===== config.mk =====
export PLATFORM = ihp-sg13g2
export DESIGN_NAME = port_arbiter
export DESIGN_NICKNAME = d
export VERILOG_FILES = /design/src/rtl/port_arbiter.sv
export SDC_FILE = /design/constraint.sdc
export NUM_CORES = 1
export LEC_CHECK = 0
export BUFFER_PORTS_ARGS = -buffer_cell sg13g2_buf_2
export CAP_MARGIN = 20
export CORE_UTILIZATION = 30
export DETAILED_ROUTE_END_ITERATION = 16
export PLACE_DENSITY = 0.48
export SYNTH_ARGS = -nofsm -noshare
export SYNTH_HDL_FRONTEND = slang
export SYNTH_SLANG_ARGS = --single-unit

===== constraint.sdc =====
create_clock -name i_clk -period 2.1 [get_ports i_clk]
set_input_delay 0.42 -clock i_clk [delete_from_list [all_inputs] [get_ports i_clk]]
set_output_delay 0.42 -clock i_clk [all_outputs]
set_load 0.005 [all_outputs]

===== src/rtl/port_arbiter.sv =====
// port_arbiter: credit-gated round-robin arbiter for one router output link, registered one-hot grant.
// Define PORT_ARBITER_LOCAL_PRIO_EN to give the local NI (index 0) absolute priority.
module port_arbiter #(
    parameter int N_REQ   = 5,
    parameter int CREDITS = 4
) (
    input  logic             i_clk,
    input  logic             i_srst_n,
    input  logic [N_REQ-1:0] i_req,
    input  logic             i_creditReturn,
    output logic [N_REQ-1:0] o_grant,
    output logic             o_valid,
    output logic             o_stall,
    output logic [3:0]       o_credits,
    output logic             o_creditErr
);
    localparam int PW = (N_REQ > 1) ? $clog2(N_REQ) : 1;
    typedef enum logic [1:0] {IDLE, ACTIVE, STALL} state_t;
    state_t state_q, state_d;
    logic [PW-1:0] rr_ptr_q, rr_ptr_d, pick;
    logic [3:0] credits_q, credits_d;
    logic [N_REQ-1:0] grant_q, grant_d, elig;
    logic valid_q, valid_d, err_q, err_d;
    logic has_cred, full, do_grant;
    assign has_cred = credits_q != 4'd0;
    assign full = credits_q == 4'(CREDITS);
    always_comb begin
        // the requester whose grant is on the link now is still holding i_req for that same packet
        elig = i_req & ~grant_q;
        pick = '0;
        for (int k = N_REQ - 1; k >= 0; k--) if (elig[k]) pick = PW'(k);
        for (int k = N_REQ - 1; k >= 0; k--) if (elig[k] && k >= int'(rr_ptr_q)) pick = PW'(k);
        do_grant = has_cred && |elig;
        rr_ptr_d = do_grant ? ((pick == PW'(N_REQ - 1)) ? '0 : pick + 1'b1) : rr_ptr_q;
`ifdef PORT_ARBITER_LOCAL_PRIO_EN
        if (has_cred && i_req[0]) begin
            pick = '0;
            do_grant = 1'b1;
            rr_ptr_d = rr_ptr_q;
        end
`else
`endif
        grant_d = do_grant ? N_REQ'(1) << pick : '0;
        valid_d = do_grant;
        credits_d = (do_grant == i_creditReturn) ? credits_q :
                    do_grant ? credits_q - 4'd1 :
                    full ? credits_q : credits_q + 4'd1;
        err_d = i_creditReturn && !do_grant && full;
        state_d = !(|i_req) ? IDLE : has_cred ? ACTIVE : STALL;
    end
    always_ff @(posedge i_clk) begin
        if (!i_srst_n) begin
            state_q <= IDLE;
            rr_ptr_q <= '0;
            credits_q <= 4'(CREDITS);
            grant_q <= '0;
            valid_q <= 1'b0;
            err_q <= 1'b0;
        end else begin
            state_q <= state_d;
            rr_ptr_q <= rr_ptr_d;
            credits_q <= credits_d;
            grant_q <= grant_d;
            valid_q <= valid_d;
            err_q <= err_d;
        end
    end
    assign o_grant = grant_q;
    assign o_valid = valid_q;
    assign o_stall = state_q == STALL;
    assign o_credits = credits_q;
    assign o_creditErr = err_q;
endmodule

* Yosys cells after proc, flatten, opt, wreduce, memory -nomap -nowiden *
Cells that the tools add are included.

storage, ports and cells
  bits in registers = 16
  logic and storage cells = 52

cells by class
  $add $sub $neg = 3
  magnitude comparators = 5
  eq/ne operators = 5
  shift operators = 1
  multiplexer cells = 14
  bitwise gates (word level) = 3
  reduce and logical (&&, ||, !) cells = 15

operator list
  kind                                                               number
  two-way mux 3 bit                                                  11
  OR reduction 5 bit                                                 2
  logical AND 1 bit                                                  8
  two-way mux 4 bit                                                  2
  greater-or-equal comparator 1 x 3 -> 1 bit (first input constant)  2
  greater-or-equal comparator 2 x 3 -> 1 bit (first input constant)  2
  AND reduction 2 bit                                                3
  AND 5 bit                                                          1
  inverter 5 bit                                                     1
  left shift 1 x 3 -> 5 bit (first input constant)                   1
  adder 4 x 1 -> 4 bit (second input constant)                       1
  == test 4 x 3 -> 1 bit (second input constant)                     1
  nonzero test 4 bit                                                 1
  subtractor 4 x 1 -> 4 bit (second input constant)                  1
  adder 3 x 1 -> 3 bit (second input constant)                       1
  == test 3 bit (second input constant)                              1
  greater-or-equal comparator 3 bit (first input constant)           1
  == test 2 bit (second input constant)                              1
  two-way mux 2 bit                                                  1
  inequality test 2 bit (second input constant)                      1
  == test 1 bit                                                      1
  logical NOT 1 bit                                                  1
  inverter 1 bit                                                     1

* Logic depth before layout (Yosys ltp) *
Gate-level depths: netlist of the first run.

  word-level depth = 14
  depth in mapped cells = 6
  gate-level depth less buffers = 6

* Least setup slack after synthesis of the first run *
Ideal clock, no wire load.

  kind = input port to flip-flop
  start = input i_req[4]
  end = register grant_q[1], in the netlist o_grant[1]
  library setup time = 0.126 ns
  data arrival time = 1.139 ns
  setup slack = 0.835 ns
  stages on the path = 6
  path buffers = 0
  cells stage by stage = nor2b_2 -> and2_1 -> nor4_1 -> o21ai_1 -> and4_1 -> nor2b_1

between the ends
  cells in the longest elaborated chain, start to end = 12
  elaborated cells between the ends (all ways) = 16
  those cells by class = shift: 1; mux: 10; bitwise: 1; reduce/logical: 4

ends and longest elaborated chain
  element                         line  text
  start: declaration              9     input logic [N_REQ-1:0] i_req,
  AND 5 bit *                     29    elig = i_req & ~grant_q;
  two-way mux 3 bit (5 in a row)  31    for (int k = N_REQ - 1; k >= 0; k--) if (elig[k]) pick = PW'(k);
  two-way mux 3 bit (5 in a row)  32    for (int k = N_REQ - 1; k >= 0; k--) if (elig[k] && k >= int'(rr_ptr_q)) pick = PW'(k);
  left shift 1 x 3 -> 5 bit       43    grant_d = do_grant ? N_REQ'(1) << pick : '0;
  end signal: assignment          63    grant_q <= grant_d;
  end: declaration                22    logic [N_REQ-1:0] grant_q, grant_d, elig;

Mark *: on every way between the ends. The rest lies on a longest branch, timed or not.
A chain may end at the register's enable or synchronous reset.

* Final worst setup path of the first run *
Ends and elaborated chain as after synthesis.

==> flow_summary.toml, run 1 <==
[yosys]
postSynthAreaPerCell_sq_um = 14.99
ys_seq_area_frac = 0.4395
netlist_area_sq_um = 1784
register_bit_count_reported_by_yosys = 16
synth.yosys.warnings = 1
syn-instance-count = 119
synth_cell_type_count = 28

[worst_setup_path]
end_kind = "flip-flop"
timing.setup.critical_path_class = "input port to flip-flop"
worst-path-max-fanout = 6
crit_required_ns = 2.16
critical_path_arrival_ns = 1.38
critPathLaunchType = "input port"

[sta]
drv_slew = 0
grt_setup_unrepaired = "no"
final_cycle_share = 0.6330
clock_skew_ns = 0.006572
worst_slew_margin_rel = 0.8691
post_layout_worst_setup_margin_ns = 0.7707
period_minus_slack_ns = 1.329
fin_hold_ws_ns = 0.3192
fmax_mhz = 752.3
setup_violations = 0
finalHoldViolations = 0
final.setup.tns_ns = 0
worst-slew-pin-transition_ns = 0.3282
fanout_violations = 0

[clock_tree]
cts_tree = "built"
htreeDepth = 2
postCtsResizedCells = 0
clock_buffers_created_by_tritoncts = 5
root_buffer = "sg13g2_buf_4"
path_clk_slew_ns = 0.04
post_cts.repair.setup_buffers = 0
clock_sink_count = 16
clkLatencyLatePin_ns = 0.18
buffers_from_clock_root_to_sink_at_most = 2
cts_hold_buffers = 0

[cells_and_area]
register_cell_area_after_layout_sq_um = 783.8
flow.area_growth_from_synthesis_pct = 19.84
multi_input_area_sq_um = 943.5
drive_gt1_frac = 0.2089
n_fill_cell = 401
final_stage_net_count = 168
insertedDiodeCount = 0

[worst_hold_path]
worstHoldPathType = "flip-flop to flip-flop"

[power_and_ir_drop]
peakVddDrop_mv = 3.928
share_comb_of_total_power = 0.332
total_power_w = 0.001089
power.share.switching = 0.2899
share_clk_of_total_power = 0.146
intPower_w = 0.0007733
p_seq_frac = 0.522
power.leakage_nw = 232.6
total_switching_power_w = 0.0003158
power_density_nw_per_um2 = 509.7

[floorplanning]
tap_cells = 0
dieArea_sq_um = 12570
floorplan.rows = 20
design.core.area_sq_um = 5806
starting_density = 0.3072
die_height_um = 112.1
die-width_um = 112.1
io_pins = 20

[placement]
io_buffer_count = 19
dp_worst_setup_slack_ns = 0.5883
hpwl_mm = 2.709
gp_congestion = 0.4661

[global_route]
global_router_s_overall_resource_usage = 0.04007
grt_antenna_before_repair = 0
grt-ovfl-total = 0
grt_start_max_net_pins = 9
grt_pass1_wl_mm = 5.371
first_global_vias = 861

[detailed_routing]
post_drt_wl_per_cell_um = 21.32
drt_iter0_markers = 39
route.vias.total = 876
routed_wire_length_mm = 3.368
drc = 0
drt-vias-per-instance = 5.544
antenna_left = 0
firstDrtPassIters = 4

[flow_run]
cap_viol_max_count = 0

[status]
outcome = "completed"
-- registers in the layout (all words and copies together) (netlist names) --
name	flops
o_grant	5
state_q	2
o_credits	4
o_valid	1
rr_ptr_q	3
o_creditErr	1
-- through the flow --
stage	utilization	instances	instance area [sq um]
floorplan	-	134	1892
global placement	0.3556	153	2065
detailed placement	0.3556	153	2065
CTS	0.3681	158	2137
global route	0.3681	158	2137
finish	0.3681	158	2137
-- Yosys cell counts --
cell type	instances	area, sq um
sg13g2_a21o_1	2	25.40
sg13g2_a21oi_1	4	36.29
sg13g2_a21oi_2	2	29.03
sg13g2_a22oi_1	3	32.55
sg13g2_and2_1	8	72.58
sg13g2_and3_1	2	25.40
sg13g2_and4_1	3	43.55
sg13g2_and4_2	1	16.33
sg13g2_dfrbpq_1	16	783.8
sg13g2_inv_1	9	48.99
sg13g2_mux2_1	2	36.29
sg13g2_nand2_1	8	58.06
sg13g2_nand2b_1	5	45.36
sg13g2_nand2b_2	2	29.03
sg13g2_nand3_1	3	27.22
sg13g2_nand4_1	2	21.77
sg13g2_nor2_1	13	94.35
sg13g2_nor2b_1	4	36.29
sg13g2_nor2b_2	2	25.40
sg13g2_nor3_1	5	45.36
sg13g2_nor3_2	1	16.33
sg13g2_nor4_1	3	32.66
sg13g2_nor4_2	1	21.77
sg13g2_o21ai_1	13	117.9
sg13g2_or3_1	2	25.40
sg13g2_or4_1	1	14.52
sg13g2_tiehi	1	7.258
sg13g2_xnor2_1	1	14.52
-- cells by family after synthesis --
family | synth area share
AOI/OAI and AO/OA | 0.1352
xor gates and xnor gates | 0.008139
and+or+nand+nor | 0.3652
muxes | 0.02035
other | 0.004069
buffers and inverters | 0.02747
DFF | 0.4395
-- layout make-up --
| class | instances | area share |
|---|---|---|
| Inverter | 9 | 0.02292 |
| Tie cell | 16 | 0.05433 |
| Timing Repair Buffer | 19 | 0.08065 |
| Clock buffer | 5 | 0.03396 |
| Sequential cell | 16 | 0.3667 |
| Multi-Input combinational cell | 93 | 0.4414 |
-- worst max-delay path, cell delays in order --
cell and delay (ns):
sg13g2_buf_2 0.07, sg13g2_nor2b_2 0.13, sg13g2_and2_1 0.12, sg13g2_nor4_1 0.05, sg13g2_o21ai_1 0.28, sg13g2_and4_1 0.23, sg13g2_nor2b_1 0.09
-- cell usage in the layout, fill, tap and decap left out, drive strengths merged --
cell / synthesis / routed
and3: 2 / 2
a21o: 2 / 2
and4: 4 / 4
nor3: 6 / 6
nor2: 13 / 13
nand2: 8 / 8
and2: 8 / 8
nor4: 4 / 4
xnor2: 1 / 1
nand2b: 7 / 7
nor2b: 6 / 6
tiehi: 1 / 16
nand3: 3 / 3
o21ai: 13 / 13
nand4: 2 / 2
a22oi: 3 / 3
mux2: 2 / 2
buf: 0 / 24
dfrbpq: 16 / 16
or4: 1 / 1
inv: 9 / 9
or3: 2 / 2
a21oi: 6 / 6
-- power by group through the flow --
| stage | clock [W] | sequential [W] | combinational (W) |
|---|---|---|---|
| 2_1_floorplan | 0 | 0.000562 | 0.000260 |
| 3_3_place_gp | 0 | 0.000575 | 0.000362 |
| 3_5_place_dp | 0 | 0.000574 | 0.000361 |
| 4_1_cts | 0.000164 | 0.000569 | 0.000364 |
| 5_1_grt | 0.000181 | 0.000579 | 0.000403 |
| 6_report | 0.000159 | 0.000569 | 0.000362 |
-- worst paths after layout --
path              depth (start not counted)  slack, ns         end         start
setup / recovery                          7       0.77  o_grant[1]      i_req[4]
hold / removal                            1       0.32  state_q[1]  o_credits[2]
setup reg to reg                          6       0.82  o_grant[1]   rr_ptr_q[0]
hold reg to reg                           1       0.32  state_q[1]  o_credits[2]
-- routing by layer --
metal | track usage | routed length, um
Metal5 | 0 | 0
Metal4 | 0 | 65
Metal3 | 0.06237 | 1371
Metal2 | 0.1029 | 1931
Power figures use the tool's default switching activity.
==> run 2, diff against run 1 <==
--- a/config.mk
+++ b/config.mk
@@ -5,6 +5,7 @@
 export SDC_FILE = /design/constraint.sdc
 export NUM_CORES = 1
 export LEC_CHECK = 0
+export ABC_AREA = 1
 export BUFFER_PORTS_ARGS = -buffer_cell sg13g2_buf_2
 export CAP_MARGIN = 20
 export CORE_UTILIZATION = 30
==> constraint.sdc (replaced) <==
create_clock -name i_clk -period 1.39 [get_ports i_clk]
set_input_delay 0.278 -clock i_clk [delete_from_list [all_inputs] [get_ports i_clk]]
set_output_delay 0.278 -clock i_clk [all_outputs]
set_load 0.005 [all_outputs]
==> run 2 against run 1 <==
Against the previous run:
- clock skew shrank 0.0024 ns
- synthesized area shrank 3.8%
- clock power rose by 47%
- register-to-register slack lost 0.68 ns
- first-iteration DRC count grew 41%
- critical path depth rose by 3
- via count is 1.3% lower
- sequential power is 48% higher
- sequential share of layout area is 1.1 points higher
- critical path type is now flip-flop to flip-flop
- critical endpoint is now o_credits[3]
==> flow_summary.toml, run 2 <==
[placement]
hpwl_mm = 2.477
io_buffer_count = 19
placed_cells = 160
gp_congestion = 0.4725

[yosys]
syn-instance-count = 125
netlist_top_cells_count = "sg13g2_nand2_1, sg13g2_dfrbpq_1, sg13g2_inv_1"
ys_seq_area_frac = 0.4567
postSynthAreaPerCell_sq_um = 13.73
synth_cell_type_count = 23
yosysTopAreaCell = "sg13g2_dfrbpq_1"
netlist.area_leader.share = 0.4567
register_bit_count_reported_by_yosys = 16
netlist_top_cells_area = "sg13g2_dfrbpq_1, sg13g2_nand2_1, sg13g2_o21ai_1"
netlist_area_sq_um = 1716
ys_dominant_reg_cell = "sg13g2_dfrbpq_1"
synth.yosys.warnings = 1
synthMostInstantiatedCell = "sg13g2_nand2_1"

[power_and_ir_drop]
total_power_w = 0.001577
peakVddDrop_mv = 4.477
power_density_nw_per_um2 = 758.9
power.leakage_nw = 213.1

[clock_tree]
postCtsResizedCells = 0
clock_sink_count = 16
clkLatencyLatePin_ns = 0.18
cts_hold_buffers = 0
htreeDepth = 2
post_cts.repair.setup_buffers = 0
root_buffer = "sg13g2_buf_4"
buffers_from_clock_root_to_sink_at_most = 2
clock_buffers_created_by_tritoncts = 5
path_clk_slew_ns = 0.04
cts_tree = "built"

[worst_hold_path]
min_delay_startpoint = "i_srst_n"
worstHoldPathType = "input port to flip-flop"
min_to = "o_credits[0]"
worstHoldPathCells = 3

[worst_setup_path]
critical_path_arrival_ns = 1.32
crit_required_ns = 1.46
worst_setup_path_startpoint = "o_credits[0]"
end_kind = "flip-flop"
critPathLaunchType = "flip-flop"
reg2reg_slack_ns = 0.14
worst-path-max-fanout = 8
timing.setup.critical_path_class = "flip-flop to flip-flop"
regToRegEndpoint = "o_credits[3]"
timing.rr.start = "o_credits[0]"
reg2regPathDepth = 10

[sta]
fmax_mhz = 799.1
period_minus_slack_ns = 1.251
setup_violations = 0
clock_skew_ns = 0.004195
worst_slew_margin_rel = 0.9140
fanout_violations = 0
grt_setup_unrepaired = "no"
fin_hold_ws_ns = 0.2913
finalHoldViolations = 0
final.setup.tns_ns = 0
drv_slew = 0
worst-slew-pin-transition_ns = 0.2158
final_cycle_share = 0.9003

[detailed_routing]
post_drt_wl_per_cell_um = 18.13
drt_iter0_markers = 55
firstDrtPassIters = 4
routed_wire_length_mm = 2.991
drc = 0
route.vias.total = 865
drt-vias-per-instance = 5.242
antenna_left = 0

[floorplanning]
starting_density = 0.3171
design.core.area_sq_um = 5412
floorplan.rows = 19
dieArea_sq_um = 12240
die-width_um = 110.6
die_height_um = 110.6
tap_cells = 0
io_pins = 20

[global_route]
grt_antenna_before_repair = 0
grt_start_max_net_pins = 9
grt-ovfl-total = 0
first_global_vias = 888
global_router_s_overall_resource_usage = 0.03837
grt_pass1_wl_mm = 5.040

[cells_and_area]
register_cell_area_after_layout_sq_um = 783.8
flow.area_growth_from_synthesis_pct = 21.04
final_stage_net_count = 175
insertedDiodeCount = 0
largest_reg_flops = 5
layout_commonest_cell = "sg13g2_buf_2"
postLayoutCoreUtil = 0.3838
mostFrequentLayoutCells = "sg13g2_buf_2, sg13g2_nand2_1, sg13g2_inv_1, sg13g2_dfrbpq_1, sg13g2_tiehi"
layout.cells.non_filler = 165
multi_input_area_sq_um = 783.8
n_fill_cell = 373
drive_gt1_frac = 0.2788

[status]
outcome = "completed"

[flow_run]
cap_viol_max_count = 0
run 2: changes by cell type after synthesis, sizes merged, moves of 4 or more:
cell    previous run  this run
inv                9        23
nand2b             7         3
nand2              8        22
and4               4         0
nor2              13        18
and2               8         0
run 2: per-stage QoR:
| step | area [sq um] | setup WS, ns |
|---|---|---|
| finish | 2077 | 0.1385 |
| global route | 2077 | 0.006693 |
| CTS | 2077 | 0.1381 |
| detailed placement | 2005 | 0.03418 |
| global placement | 2005 | 0.06833 |
| floorplan | 1825 | 0.2437 |
run 2: worst max-delay path: stages, from the launching register on:
cell and delay (ns):
sg13g2_dfrbpq_1 0.21, sg13g2_inv_1 0.09, sg13g2_nand4_1 0.21, sg13g2_nand2_2 0.16, sg13g2_nand2_2 0.08, sg13g2_a21oi_2 0.11
sg13g2_nand2_2 0.08, sg13g2_nand2_2 0.04, sg13g2_nand2b_2 0.04, sg13g2_nor2b_2 0.08, sg13g2_nor2b_2 0.04
run 2: cells by family after synthesis:
family	Yosys count	synth area share
AND/OR/NAND/NOR	64	0.3372
buffers and inverters	23	0.08245
AO/OA/AOI/OAI	20	0.1110
flip-flops	16	0.4567
XOR/XNOR	1	0.008457
other	1	0.004228
run 2: worst max path at each step:
stage	to	slack [ns]
finish	o_credits[3]	0.14
global route	o_credits[3]	0.007
CTS	o_credits[3]	0.14
detailed placement	o_credits[3]	0.03
global placement	o_credits[3]	0.07
floorplan	o_credits[3]	0.24
run 2: where the power goes:
group / internal (W) / switching, W
Sequential: 0.000781 / 0.0000601
Clock: 0.000132 / 0.000102
Combinational: 0.000210 / 0.000292
run 2: final cells by class:
| cell class | count | area share |
|---|---|---|
| multi-input cells | 85 | 0.3773 |
| inverters | 23 | 0.06812 |
| flip-flops and latches | 16 | 0.3773 |
| repair buffers | 20 | 0.08646 |
| tie cells | 16 | 0.05590 |
| clock buffers | 5 | 0.03493 |
run 2: metal layers:
| metal | vias to the layer above | track usage | wire length (um) |
|---|---|---|---|
| Metal5 | - | 0 | 0 |
| Metal4 | 0 | 0 | 45 |
| Metal3 | 14 | 0.06045 | 1392 |
| Metal2 | 377 | 0.09776 | 1553 |
| Metal1 | 474 | - | - |
